$ cat config.mk
export PLATFORM = asap7
export DESIGN_NAME = ptr_word_asm
export DESIGN_NICKNAME = d
export VERILOG_FILES = /design/src/rtl/ptr_word_asm.sv
export SDC_FILE = /design/constraint.sdc
export NUM_CORES = 1
export LEC_CHECK = 0
export ABC_AREA = 0
export BUFFER_PORTS_ARGS = -buffer_cell BUFx2_ASAP7_75t_R
export CAP_MARGIN = 20
export CORE_ASPECT_RATIO = 1.1
export CORE_MARGIN = 0.5
export CORE_UTILIZATION = 30
export CORNER = TC
export CTS_CLUSTER_DIAMETER = 8
export CTS_CLUSTER_SIZE = 8
export DETAILED_ROUTE_END_ITERATION = 7
export PLACE_DENSITY = 0.47
export SYNTH_ARGS = -nofsm -noshare
export SYNTH_HDL_FRONTEND = slang
export SYNTH_SLANG_ARGS = --single-unit
$ cat constraint.sdc
# times in ps, capacitances in fF
create_clock -name clk -period 330 [get_ports clk]
set_input_delay 66 -clock clk [delete_from_list [all_inputs] [get_ports clk]]
set_output_delay 66 -clock clk [all_outputs]
set_load 1 [all_outputs]
$ cat src/rtl/ptr_word_asm.sv
// Paper-tape reader word assembler. Alpha frames go straight into the buffer.
// Binary frames are packed six at a time into a 36-bit word.
module ptr_word_asm (
  input  logic         clk,
  input  logic         reset,
  input  logic         frame_valid,
  input  logic [1:8]   frame_data,
  input  logic         cono_strobe,
  input  logic [18:35] cono_data,
  input  logic         datai_strobe,
  output logic [0:35]  datai_data,
  output logic [18:35] coni_data,
  output logic [1:7]   pi_req,
  output logic         motor_on
);

  logic [0:35] buffer_q, buffer_d;
  logic [0:35] shift_q, shift_d;
  logic [2:0]  cnt_q, cnt_d;
  logic        binary_q, binary_d;
  logic        busy_q, busy_d;
  logic        done_q, done_d;
  logic [2:0]  pia_q, pia_d;

  logic        accept;
  logic [0:35] word_next;
  logic        unused_bits;

  assign unused_bits = ^{cono_data[18:29], shift_q[0:5]};

  // CONO has priority over DATAI; either one blocks a frame in the same cycle.
  assign accept    = frame_valid & busy_q & ~cono_strobe & ~datai_strobe;
  assign word_next = {shift_q[6:35], frame_data[3:8]};

  always_comb begin
    buffer_d = buffer_q;
    shift_d  = shift_q;
    cnt_d    = cnt_q;
    binary_d = binary_q;
    busy_d   = busy_q;
    done_d   = done_q;
    pia_d    = pia_q;
    if (cono_strobe) begin
      binary_d = cono_data[30];
      busy_d   = cono_data[31];
      done_d   = cono_data[32];
      pia_d    = cono_data[33:35];
      shift_d  = '0;
      cnt_d    = '0;
    end else if (datai_strobe) begin
      done_d  = 1'b0;
      busy_d  = 1'b1;
      shift_d = '0;
      cnt_d   = '0;
    end else if (accept) begin
      if (!binary_q) begin
        buffer_d = {28'b0, frame_data};
        done_d   = 1'b1;
        busy_d   = 1'b0;
      end else if (frame_data[8]) begin
        shift_d = word_next;
        // The sixth frame completes the word on the same edge, so cnt never rests at 6.
        if (cnt_q == 3'd5) begin
          buffer_d = word_next;
          done_d   = 1'b1;
          busy_d   = 1'b0;
          cnt_d    = '0;
        end else begin
          cnt_d = cnt_q + 3'd1;
        end
      end
    end
  end

  always_ff @(posedge clk or posedge reset) begin
    if (reset) begin
      buffer_q <= '0;
      shift_q  <= '0;
      cnt_q    <= '0;
      binary_q <= 1'b0;
      busy_q   <= 1'b0;
      done_q   <= 1'b0;
      pia_q    <= '0;
    end else begin
      buffer_q <= buffer_d;
      shift_q  <= shift_d;
      cnt_q    <= cnt_d;
      binary_q <= binary_d;
      busy_q   <= busy_d;
      done_q   <= done_d;
      pia_q    <= pia_d;
    end
  end

  always_comb begin
    pi_req = '0;
    for (int n = 1; n <= 7; n++) pi_req[n] = done_q && (pia_q == 3'(n));
  end

  assign datai_data = buffer_q;
  assign coni_data  = {12'b0, binary_q, busy_q, done_q, pia_q};
  assign motor_on   = busy_q;

endmodule

* Word level (Yosys, flattened, before mapping) *
Index checks and enable logic that the tools add are counted.

word-level totals
  bits in registers = 75
  logic and storage cells = 64
  output and inout port bits = 62
  input bits = 31

operators by class
  reductions and logical operators = 13
  bitwise operators = 5
  add/sub/neg operators = 1
  multiplexer cells = 26
  equal/unequal tests = 12

operator list
  cell                                                   number
  2-to-1 mux 30 bit                                      5
  2-to-1 mux 36 bit                                      3
  2-to-1 mux 3 bit                                       6
  == test 3 bit, second input constant                   5
  2-to-1 mux 1 bit                                       12
  nonzero test 3 bit                                     3
  logical AND 1 bit                                      7
  == test 3 x 2 -> 1 bit, second input constant          2
  AND reduction 3 bit                                    2
  AND reduction 5 bit                                    1
  inequality test 4 x 3 -> 1 bit, second input constant  1
  inequality test 4 bit, second input constant           1
  adder 3 x 1 -> 3 bit, second input constant            1
  AND 1 bit                                              3
  == test 3 x 1 -> 1 bit, second input constant          1
  inequality test 2 x 1 -> 1 bit, second input constant  1
  inequality test 2 bit, second input constant           1
  NOT 1 bit                                              2

* Logic depth before layout (Yosys ltp) *
Gate-level depths: netlist of the first run.

  word-level depth = 7
  mapped depth = 7
  mapped depth without buffers = 4

* Least setup slack after synthesis of the first run *
OpenSTA, ideal clock, no wires.

  kind = input-to-reg
  start point = input port cono_strobe
  end point = register shift_q[6] (netlist name)
  setup time = 27.5 ps
  data required time = 302.5 ps
  arrival = 210.4 ps
  stages on the path = 5
  path buffers = 2
  slack = 92.1 ps
  cell sequence = OR2x2 > OR5x1 > BUFx3 > BUFx3 > OAI22x1

on the way
  cells in the longest elaborated chain, start to end = 5
  elaborated cells on any way between the ends = 8

RTL lines
  what                                  RTL line  text
  start: declaration                    8         input logic cono_strobe,
  NOT 1 bit (no source line)            --
  AND 1 bit (2 in series)               32        assign accept = frame_valid & busy_q & ~cono_strobe & ~datai_strobe;
  nonzero test 3 bit (no source line)   --
  AND reduction 3 bit (no source line)  --
  end signal: assignment                86        shift_q <= shift_d;
  end: declaration                      18        logic [0:35] shift_q, shift_d;

Several ways; a longest one is shown, not always the timed one.
A chain may end at the register's enable or synchronous reset.

* Worst setup path after layout of the first run *
  start point = register binary_q
  end point = output port coni_data[30] (netlist name)

RTL lines
  what                      RTL line  text
  start: declaration        20        logic binary_q, binary_d;
  start signal: assignment  88        binary_q <= binary_d;
  end: declaration          12        output logic [18:35] coni_data,

No word-level cell between the ends.

==> results of run 1 <==
registers in the layout, indices dropped and copies added (netlist names):
register and count:
cnt_q 3, motor_on 1, done_q 1, pia_q 3
binary_q 1, shift_q 30, datai_data 36
metal layers:
layer | wire (um) | up-vias
M1 | - | 1308
M2 | 407 | 1958
M3 | 505 | 180
M4 | 76 | 50
M5 | 33 | 0
M6 | 0 | 0
M7 | 0 | -
synthesized netlist by cell type:
library cell              n
DFFASRHQNx1_ASAP7_75t_R  75
INVx1_ASAP7_75t_R        58
OAI22x1_ASAP7_75t_R      36
BUFx2_ASAP7_75t_R        29
AND3x1_ASAP7_75t_R       27
NOR2x1_ASAP7_75t_R       26
AO221x1_ASAP7_75t_R      22
AO21x1_ASAP7_75t_R        9
OA21x2_ASAP7_75t_R        9
NAND2x1_ASAP7_75t_R       8
BUFx3_ASAP7_75t_R         5
OA211x2_ASAP7_75t_R       4
AND2x2_ASAP7_75t_R        3
AND4x1_ASAP7_75t_R        3
AOI22x1_ASAP7_75t_R       2
BUFx6f_ASAP7_75t_R        2
OR2x2_ASAP7_75t_R         2
OR3x1_ASAP7_75t_R         2
OR4x1_ASAP7_75t_R         2
AND2x4_ASAP7_75t_R        1
AO22x1_ASAP7_75t_R        1
AOI21x1_ASAP7_75t_R       1
BUFx4f_ASAP7_75t_R        1
INVx3_ASAP7_75t_R         1
OAI21x1_ASAP7_75t_R       1
OR5x1_ASAP7_75t_R         1
TIEHIx1_ASAP7_75t_R       1
TIELOx1_ASAP7_75t_R       1
XNOR2x2_ASAP7_75t_R       1
worst max-delay path by stage:
| stage | endpoint | slack, ps | depth (start not counted) |
|---|---|---|---|
| after floorplan | binary_q | 69 | 1 |
| after global placement | datai_data[28] | 44 | 5 |
| after global routing | coni_data[30] | 20 | 3 |
| after detailed placement | datai_data[28] | 42 | 5 |
| after CTS | coni_data[30] | 27 | 3 |
| final | coni_data[30] | 29 | 3 |
cell type report:
| cell class | instances | area [um^2] |
|---|---|---|
| repair buffers | 78 | 6.01 |
| fillers | 855 | 109 |
| well taps | 102 | 2.97 |
| multi-input cells | 161 | 18.2 |
| inverters | 59 | 2.62 |
| tie cells | 87 | 3.81 |
| flip-flops and latches | 75 | 28.4 |
| clock buffers | 10 | 0.991 |
| clock inverters | 6 | 0.496 |
through the flow:
step	instance area, um^2	hold WS, ps	cells
floorplan	56.0	55.2	419
global placement	62.0	57.2	562
detailed placement	62.0	58.2	562
CTS	63.5	16.0	578
global route	63.5	14.4	578
finish	63.5	18.4	578
cells by family after synthesis:
| logic type | share of synthesized area (%) |
|---|---|
| compound gates | 21.6 |
| xor+xnor | 0.307 |
| buf+inv | 10.7 |
| flops | 54.4 |
| other cells | 0.167 |
| simple gates | 12.9 |
cell usage in the layout (no fill, tap or decap):
cell                     netlist  final
INVx3_ASAP7_75t_R              1      5
OAI21x1_ASAP7_75t_R            1      1
OA211x2_ASAP7_75t_R            4      4
INVx1_ASAP7_75t_R             58     57
AND2x2_ASAP7_75t_R             3      3
BUFx6f_ASAP7_75t_R             2      1
BUFx4_ASAP7_75t_R              0      9
OR3x1_ASAP7_75t_R              2      2
AOI22x1_ASAP7_75t_R            2      2
OA21x2_ASAP7_75t_R             9      9
INVx2_ASAP7_75t_R              0      1
OR2x2_ASAP7_75t_R              2      2
DFFASRHQNx1_ASAP7_75t_R       75     75
TIEHIx1_ASAP7_75t_R            1     75
NAND2x1_ASAP7_75t_R            8      8
AO21x1_ASAP7_75t_R             9      9
BUFx10_ASAP7_75t_R             0      1
AO221x1_ASAP7_75t_R           22     22
INVx5_ASAP7_75t_R              0      2
OR5x1_ASAP7_75t_R              1      1
NOR2x1_ASAP7_75t_R            26     26
BUFx2_ASAP7_75t_R             29     69
AND2x4_ASAP7_75t_R             1      1
TIELOx1_ASAP7_75t_R            1     12
AND3x1_ASAP7_75t_R            27     27
BUFx3_ASAP7_75t_R              5      8
AO22x1_ASAP7_75t_R             1      1
OR4x1_ASAP7_75t_R              2      2
AND4x1_ASAP7_75t_R             3      3
AOI21x1_ASAP7_75t_R            1      1
XNOR2x2_ASAP7_75t_R            1      1
OAI22x1_ASAP7_75t_R           36     36
power by group:
group / switching (W) / leakage [nW] / total, W / internal, W
Combinational: 0.0000549 / 25.9 / 0.0000982 / 0.0000433
Sequential: 0.0000119 / 11.2 / 0.000203 / 0.000192
Clock: 0.0000991 / 1.71 / 0.000160 / 0.0000607
==> run summary, run 1 <==
The run finished with clean final reports. The M3 usage in global routing is 12.5%. From synthesis to final layout, the design area changed by 21.5%. The worst register-to-register path ends at datai_data[28].

In this run the cell area of the synthesized design comes to 52.3 um^2. Setup slack closes at 29.4 ps. At the end of routability-driven placement, the weighted congestion stood at 0.525.

The routed layout has 3496 vias. The clock period minus worst slack works out to 301 ps. Cells with a size suffix above 1 make up 24.4% of the layout. Power comes to 0.000462 W. The tools report the number of buffers inserted by hold repair at cts as 0.

The path class of the tightest hold or removal check is in2reg. In this run the deepest clock path goes through 2 buffers. Dividing the detail-routed wire length by the instance count gives 1.77 um. The synthesized design contains 75 register bits. The startpoint of the worst register-to-register path was cnt_q[0]. The run gives 0 as the final number of setup-violating endpoints. For this run, global-route usage on M4 was measured as 2.21%. Across the routed clock network, the largest skew measured is 3.90 ps.

The worst hold path begins at cono_strobe. Measured against its own limit, the worst slew margin works out to 47.3%. The worst hold path terminates at motor_on.

For this block, the initial DRC count from the detailed router was 105. The logs give 3 for the deepest level of the CTS H-tree and 0 for the post-CTS setup buffer count. TritonCTS built the clock tree.

The start point of the critical path was binary_q. For the pin with the worst max-slew slack, the measured transition is 169 ps. By area the synthesized netlist is led by DFFASRHQNx1_ASAP7_75t_R, OAI22x1_ASAP7_75t_R, AO221x1_ASAP7_75t_R.

The total DRC errors in the routed layout was 0; the remaining antenna violation count after routing was 0. The largest net degree at the start of global routing was 50. Timing would allow up to 3.33 GHz.

Vertical die dimension: 14.8 um. The max-slew violation count was 0; the setup slack of the worst register-to-register path was 64 ps. Along the worst hold path, the cell count comes to 2.

After technology mapping, the gate count stands at 334. The tools report the cell at the root of the clock tree as BUFx4_ASAP7_75t_R. The synthesized netlist contains 29 unique library cells. The cell class contributing the biggest share of worst-path delay was buffers and inverters. The cell taking the most area after synthesis was DFFASRHQNx1_ASAP7_75t_R. The net count reported at finish is 502, and the number of buffer and inverter stages on the critical path is 3. The logs give 63 ps for the worst-skew pair later-pin latency and 3419 for the number of global-route vias before repair. The TritonCTS sink count was 75. Averaged over all synthesized cells, the footprint is 0.156 um^2.

Buffers inserted during clock tree synthesis total 9. The required time of the worst setup path was 264 ps. The largest vdd supply drop came out at 0.00176 V. 0 antenna diodes ended up in the layout. The estimated wirelength of the detail-placed design is 726 um, and the worst slack after detailed placement is 41.9 ps. The aggregate global-route resource usage was 6.45%; the total grt overflow was 0.

Global routing used 14.6% of the available M2 tracks. The final critical path takes up 91.1% of the cycle. Wire length of the first global-routing pass: 1660 um. Before antenna repair, the detailed router went through 4 iterations.

Number of hold-slack violations in the final timing report: 0. The run gives 235 ps as the arrival time of the worst setup path. The type of the setup path with the least slack was reg2out. Post-CTS repair changed the size of 0 cells. The via-per-instance ratio came out at 6.05.

The run gives 0 ps as the setup TNS. The die covers 202 um^2. Largest fanout on the critical path: 25.

After synthesis, the largest area contributor takes up 54.4% of total cell area. The logs give 1 for the warning count from the yosys run and 51 for the number of placement rows. In this run the power density over the cells is 7270 mW/mm^2. After floorplanning, the core was sized to cover 173 um^2. The largest single stage delay on the critical path is 81 ps. Once layout is complete, the utilization of the core stands at 36.8%.

The run gives 0 as the reported max-cap violation count. The slowest library cell on the worst path is DFFASRHQNx1_ASAP7_75t_R. After clock tree synthesis, the clock-pin slew on the worst setup and hold paths is 24 ps. STA classifies the critical path endpoint as a primary output. Setup repair after global routing left no endpoint under its margin. For this design the top-level I/O count stands at 93. Sequential elements use 54.4% of the synthesized area.

The critical path goes through INVx3 -> BUFx3 -> BUFx2. The floorplan die width is 13.6 um. Once the floorplan was initialized, standard cells occupied 30.3% of the core.

The worst setup path is launched from a flip-flop. The number of cells on the worst reg-to-reg path is 4. The count of buffers inserted at the top-level ports is 68, and the final routed wirelength across all metal layers is 1020 um. M2 is the most crowded layer.

The analysis attributes to cell leakage a power of 38.8 nW.
Power figures use the tool's default switching activity.
==> run 2, diff against run 1 <==
- REMOVE_ABC_BUFFERS: not set -> 1
==> run 2 against run 1 <==
  * Global-route usage rose by 0.43 points
  * Clock power rose by 16%
  * Die area stayed put
  * Non-clock buffer count grew 5
  * Clock-buffer cell count up 3
  * Setup slack worse by 0.54 ps
  * Critical path depth unchanged
  * Clock skew shrank 0.35 ps
  * Critical path type unchanged
  * Largest power group unchanged
==> run summary, run 2 (synthesized netlist as in run 1, its figures left out) <==
The tools report the cell at the root of the clock tree as BUFx4_ASAP7_75t_R. The wire length per cell came out at 1.87 um (+5.7%). The reported max-cap violation count came out at 0 (unchanged).

The run finished with clean final reports. The largest fanout on the critical path works out to 25 (unchanged). The reg-to-reg critical path endpoint was datai_data[28]. The run gives 63 ps (about the same) as the worst-skew pair later-pin latency. The run gives 1090 um (+6.7%) as the final routed wirelength across all metal layers. Path class of the lowest-slack min-delay path: in2reg. The count of cells along the worst hold path came out at 2 (unchanged). The startpoint class of the critical path was a flip-flop.

The core region area was 173 um^2 (unchanged). The fraction of layout cells with a size suffix above 1 was 25.2% (+0.79 points). For the number of placement rows, the log shows 51 (unchanged). Number of hold-slack violations in the final timing report: 0 (unchanged). TritonCTS built the clock tree.

The largest vdd supply drop was 0.00207 V (+17%). The leakage power is 39.8 nW (+2.4%). Setup repair after global routing left no endpoint under its margin. The floorplan die width was 13.6 um (unchanged). In this run the critical register-to-register path is launched from binary_q. The maximum single-stage delay on the critical path came out at 79 ps (-3 ps). The arrival time of the worst setup path was 235 ps (about the same); the number of global-route vias before repair was 3420 (+0.029%). The aggregate global-route resource usage is 6.89% (+0.43 points). The setup TNS was 0 ps (unchanged).

The slowest library cell on the worst path is DFFASRHQNx1_ASAP7_75t_R. The signed area change from the synthesized netlist to the final layout was 22.7%. The count of buffers inserted at the top-level ports was 68 (unchanged); the via-per-instance ratio was 6.24 (+3.1%). The critical path goes through INVx3 -> BUFx3 -> BUFx2.

The tools report the number of detailed-route iterations in the first pass as 3 (-1). Worst-case clock skew: 3.55 ps (-0.350 ps). The required time of the worst setup path came out at 264 ps (about the same). The total DRC errors in the routed layout is 0 (unchanged), and the net count reported at finish is 507 (+1.0%). The number of flip-flops under the largest register name works out to 36 (unchanged). The remaining antenna violation count after routing is 0 (unchanged). In the layout the commonest cells are DFFASRHQNx1_ASAP7_75t_R, TIEHIx1_ASAP7_75t_R, BUFx2_ASAP7_75t_R. The worst hold path begins at cono_strobe. The logs give 3 (unchanged) for the deepest level of the CTS H-tree and 3.32 GHz (-0.18%) for the maximum frequency from static timing analysis. The logs give 0 (unchanged) for the final number of setup-violating endpoints and 55 (+10%) for the largest net degree at the start of global routing. The tools report the max-slew violation count as 0 (unchanged). The count of cells along the worst register-to-register path is 4 (unchanged), and the initial DRC count is 85 (-19%).

The clock transition time at the flip-flop clock pins of the worst setup and hold paths is 23 ps (about the same), and the placer's final routability congestion estimate is 0.524 (-0.13%). For the overall die area, the log shows 202 um^2 (unchanged). For the wire length of the first global-routing pass, the log shows 1710 um (+3.5%). The total grt overflow came out at 0 (unchanged).

The vertical die dimension works out to 14.8 um (unchanged). I/O pin count: 93 (unchanged). The run gives 75 (unchanged) as the TritonCTS sink count. The cell area power density is 7630 mW/mm^2 (+4.9%).

The post-cts repair resize count is 0 (unchanged). Type of the setup path with the least slack: reg2out. The largest buffer count on any clock path came out at 2 (unchanged). The estimated wirelength of the detail-placed design came out at 744 um (+2.5%).

The transition time at the pin with the least slew margin was 166 ps (-2.26 ps). For hold timing, the worst endpoint is motor_on. For the initial core utilization, the log shows 30.3% (unchanged). The tools report the nature of the critical path endpoint as a primary output. The logs give 3636 (+4.0%) for the number of vias after detailed routing and 37.2% (+0.36 points) for the final core utilization. The relative max-transition margin is 48.0% (+0.71 points). The share of the clock period used by the worst path after layout is 91.2% (+0.16 points), and the TritonCTS buffer count is 9 (unchanged).

The setup slack of the worst register-to-register path is 56 ps (-8 ps). The diode insertion count for antenna repair was 0 (unchanged). Clock period minus worst slack: 301 ps (+0.543 ps).
## run 2: cell count changes in the layout (fill, tap and decap cells not counted)
cell	delta
BUFx3_ASAP7_75t_R	+6
INVx5_ASAP7_75t_R	-2
BUFx10_ASAP7_75t_R	+1
BUFx8_ASAP7_75t_R	+1
INVx3_ASAP7_75t_R	-1
## run 2: worst max path at each step
stage | start | to | slack, ps | depth (start not counted)
floorplan | binary_q | cnt_q[1] | -138 | 3
global placement | cono_strobe | datai_data[1] | 41 | 5
detailed placement | cono_strobe | datai_data[1] | 41 | 5
CTS | binary_q | coni_data[30] | 7 | 3
global route | binary_q | coni_data[30] | 17 | 3
finish | binary_q | coni_data[30] | 29 | 3
## run 2: repair_timing
action / in CTS / in global routing
setup buffers: 0 / 2
endpoints found under the setup margin: 0 / 1
hold buffers: 0 / 0
hold endpoints to repair: 0 / 0
## run 2: per-stage QoR
stage               area [um^2]  instances  power, W  worst slack [ps]  hold slack, ps
finish                     64.1        583  0.000489              28.9            15.0
global placement           62.2        565  0.000308              41.4            57.2
detailed placement         62.2        565  0.000308              41.4            57.5
global route               64.1        583  0.000509              16.9            10.0
floorplan                  53.0        382  0.000271              -138            55.2
CTS                        63.9        581  0.000494              7.12            12.1
## run 2: cell type report
cell class / instances / area (um^2)
Clock buffer: 13 / 1.57
Inverter: 59 / 2.62
Fill cell: 862 / 108
Timing Repair Buffer: 83 / 6.33
Tie cell: 87 / 3.81
Multi-Input combinational cell: 161 / 18.2
Sequential cell: 75 / 28.4
Clock inverter: 3 / 0.219
Tap cell: 102 / 2.97
## run 2: where the power goes
group / leakage [nW] / switching (W) / internal [W]
registers: 11.2 / 0.0000116 / 0.000192
clock network: 2.23 / 0.0000953 / 0.0000909
logic: 26.3 / 0.0000554 / 0.0000443
total: 39.8 / 0.000162 / 0.000327
## run 2: routing by layer
metal | vias up | global-route usage (%) | wire (um)
M1 | 1318 | - | -
M2 | 2076 | 15.0 | 407
M3 | 190 | 13.6 | 552
M4 | 52 | 2.21 | 89
M5 | 0 | 3.05 | 40
M6 | 0 | 0 | 0
M7 | - | 0 | 0
## run 2: critical path: cells and delay by family, from the launching register on
kind     cells  cell delay, ps
buf+inv      3              89
flops        1              79
==> run 3, diff against run 2 <==
- SETUP_SLACK_MARGIN: not set -> 5.0
- clock period: 330 -> 380 ps (I/O delays scaled with it)
==> run 3 against run 2 <==
  * First-iteration DRC count increased by 80%
  * Largest cell class unchanged
  * Register-to-register slack improved by 16 ps
  * Flip-flop and latch count unchanged
  * Worst hold slack improved by 15 ps
  * Clock skew about the same
  * Non-clock buffer count decreased by 3
  * Critical path depth unchanged
  * Highest routed layer unchanged
  * Via count decreased by 2.1%
  * Sequential share of layout area increased by 0.19 points
  * Power decreased by 15%
==> run summary, run 3 (synthesized netlist as in run 1, its figures left out) <==
Static timing analysis puts the maximum clock frequency at 3.07 GHz. The overall die area was 202 um^2 (unchanged). The wire length per cell works out to 1.85 um (-1.2%). Leakage power: 39.7 nW (-0.16%). The path class of the tightest hold or removal check is in2reg. The cell count after placement was 564 (-0.18%).

The final number of setup-violating endpoints is 0 (unchanged). The logs give 250 ps (+15 ps) for the arrival time of the worst setup path and 536 um (-2.9%) for the wire length on M3. Setup repair after global routing left no endpoint under its margin. The number of global-route vias before repair is 3364 (-1.6%), and the TritonCTS buffer count is 9 (unchanged).

The required time of the worst setup path came out at 304 ps (+40 ps). The deepest level of the CTS H-tree is 3 (unchanged). The logs give 0 (unchanged) for the diode insertion count for antenna repair and 6.86% (-0.027 points) for the aggregate global-route resource usage. The number of fill cells in the layout is 897 (+4.1%). Largest fanout on the critical path: 25 (unchanged). The count of buffers inserted at the top-level ports was 68 (unchanged). The run gives 0.000281 W (-14%) as the internal power of the cells. The signal on the critical path passes through INVx3 -> BUFx3 -> BUFx2. The tools report the placer's final routability congestion estimate as 0.522 (-0.50%). The total DRC errors in the routed layout is 0 (unchanged). The tools report the wire length of the first global-routing pass as 1710 um (-0.53%). Number of placement rows: 51 (unchanged). The setup TNS is 0 ps (unchanged). The initial core utilization was 30.3% (unchanged). The setup path with the least slack is of type reg2out. The tools report the number of buffers inserted by hold repair at cts as 0 (unchanged). The tools report the worst-case clock skew as 3.53 ps (-0.0134 ps).

The worst path in the final design needs a cycle of 326 ps, including I/O delays and setup. The worst-skew pair later-pin latency was 63 ps (about the same); the core region area was 173 um^2 (unchanged). The vertical die dimension was 14.8 um (unchanged). STA classifies the critical path endpoint as a primary output. Number of detailed-route iterations in the first pass: 4 (+1). The estimated wirelength of the detail-placed design is 747 um (+0.43%).

Compared with the post-synthesis result, the final layout area differs by 22.2%. Slowest library cell on the worst path: DFFASRHQNx1_ASAP7_75t_R. The routed length on M4 is 75 um (-16%), and the post-CTS setup buffer count is 0 (unchanged). The run gives 0 (unchanged) as the number of hold-slack violations in the final timing report.

The number of vias after detailed routing was 3559 (-2.1%). The tools report the startpoint class of the critical path as a flip-flop. The final routed wirelength across all metal layers is 1070 um (-2.2%).

The reported max-cap violation count was 0 (unchanged); the share of the clock period used by the worst path after layout was 85.7%. The logs give 0.000135 W (-17%) for the net switching component of the power and 0 (unchanged) for the remaining antenna violation count after routing. The maximum single-stage delay on the critical path is 89 ps (+11 ps), and the minimum hold slack is 30.2 ps (+15.2 ps). The fraction of power spent switching nets is 32.5% (-0.71 points), and the largest vdd supply drop is 0.00158 V (-23%).

The relative max-transition margin was 48.7% (+0.71 points); the cell area power density was 6520 mW/mm^2 (-15%). The run finished with clean final reports. The run gives 504 (-0.59%) as the net count reported at finish. The tree is rooted in a BUFx4_ASAP7_75t_R. The via-per-instance ratio works out to 6.17 (-1.1%). Transition time at the pin with the least slew margin: 164 ps (-2.29 ps). The post-cts repair resize count is 0 (unchanged), and the floorplan die width is 13.6 um (unchanged). TritonCTS sink count: 75 (unchanged). The clock transition time at the flip-flop clock pins of the worst setup and hold paths is 22 ps (-2 ps). In the layout the commonest cells are DFFASRHQNx1_ASAP7_75t_R, TIEHIx1_ASAP7_75t_R, BUFx2_ASAP7_75t_R. The power share of the sequential group is 42.5% (+1.0 points).

The clock network power share is 36.9% (-1.2 points). The largest net degree at the start of global routing is 47 (-15%), and the total grt overflow is 0 (unchanged). The run gives 20.6% (+0.2 points) as the combinational group share of total power. The logs give 0 (unchanged) for the max-slew violation count and 153 (+80%) for the initial DRC count. The tools report the I/O pin count as 93 (unchanged). Final cell count without fillers: 577 (-1.0%). TritonCTS built the clock tree. The highest routing layer actually used is M5.

The number of flip-flops under the largest register name was 36 (unchanged). Fraction of layout cells with a size suffix above 1: 24.2% (-0.95 points). The total routed wire length on the M2 layer is 411 um (+0.98%). For the largest buffer count on any clock path, the log shows 2 (unchanged).
-- run 3: cell type report --
type | instances | area [um^2] | area share (%)
sequential | 75 | 28.4 | 44.5
multi-input combinational | 161 | 18.2 | 28.5
timing repair buffer | 80 | 6.24 | 9.77
tie | 87 | 3.81 | 5.96
tap | 102 | 2.97 | 4.66
inverter | 59 | 2.62 | 4.11
clock buffer | 12 | 1.53 | 2.40
clock inverter | 1 | 0.0729 | 0.114
-- run 3: worst max-delay path, delay by kind of cell (launching register included) --
kind                   cells  cell delay (ps)
flip-flops                 1               89
buffers and inverters      3               92
-- run 3: path summary, 6_finish.rpt --
path                               start              to  slack [ps]  cells after the start
max in group asynchronous          reset   datai_data[7]         236                      3
max                             binary_q   coni_data[30]          54                      3
max reg2reg                     binary_q  datai_data[28]          72                      4
min                        cono_data[31]        motor_on          30                      3
min reg2reg                   shift_q[8]   datai_data[2]          56                      1
min in group asynchronous          reset   datai_data[5]          38                      2
-- run 3: metal layers --
layer / up-vias / track usage (%)
M4: 57 / 2.03
M7: - / 0
M1: 1309 / -
M5: 0 / 2.99
M2: 2011 / 15.1
M6: 0 / 0
M3: 182 / 13.6
-- run 3: metrics by stage --
| step | utilization [%] | cell area, um^2 | setup WS [ps] | total power (W) |
|---|---|---|---|---|
| detailed placement | 36.1 | 62.2 | 58.7 | 0.000268 |
| CTS | 37.0 | 63.8 | 51.5 | 0.000422 |
| finish | 37.0 | 63.8 | 54.2 | 0.000416 |
| global placement | 36.1 | 62.2 | 59.8 | 0.000268 |
| floorplan | - | 53.0 | -88.1 | 0.000236 |
| global route | 37.0 | 63.8 | 41.4 | 0.000434 |
-- run 3: power groups by stage --
stage | registers (W) | logic [W] | clock network [W]
global route | 0.000178 | 0.0000916 | 0.000165
global placement | 0.000182 | 0.0000860 | 0
CTS | 0.000177 | 0.0000868 | 0.000158
detailed placement | 0.000182 | 0.0000865 | 0
floorplan | 0.000183 | 0.0000529 | 0
finish | 0.000177 | 0.0000856 | 0.000154
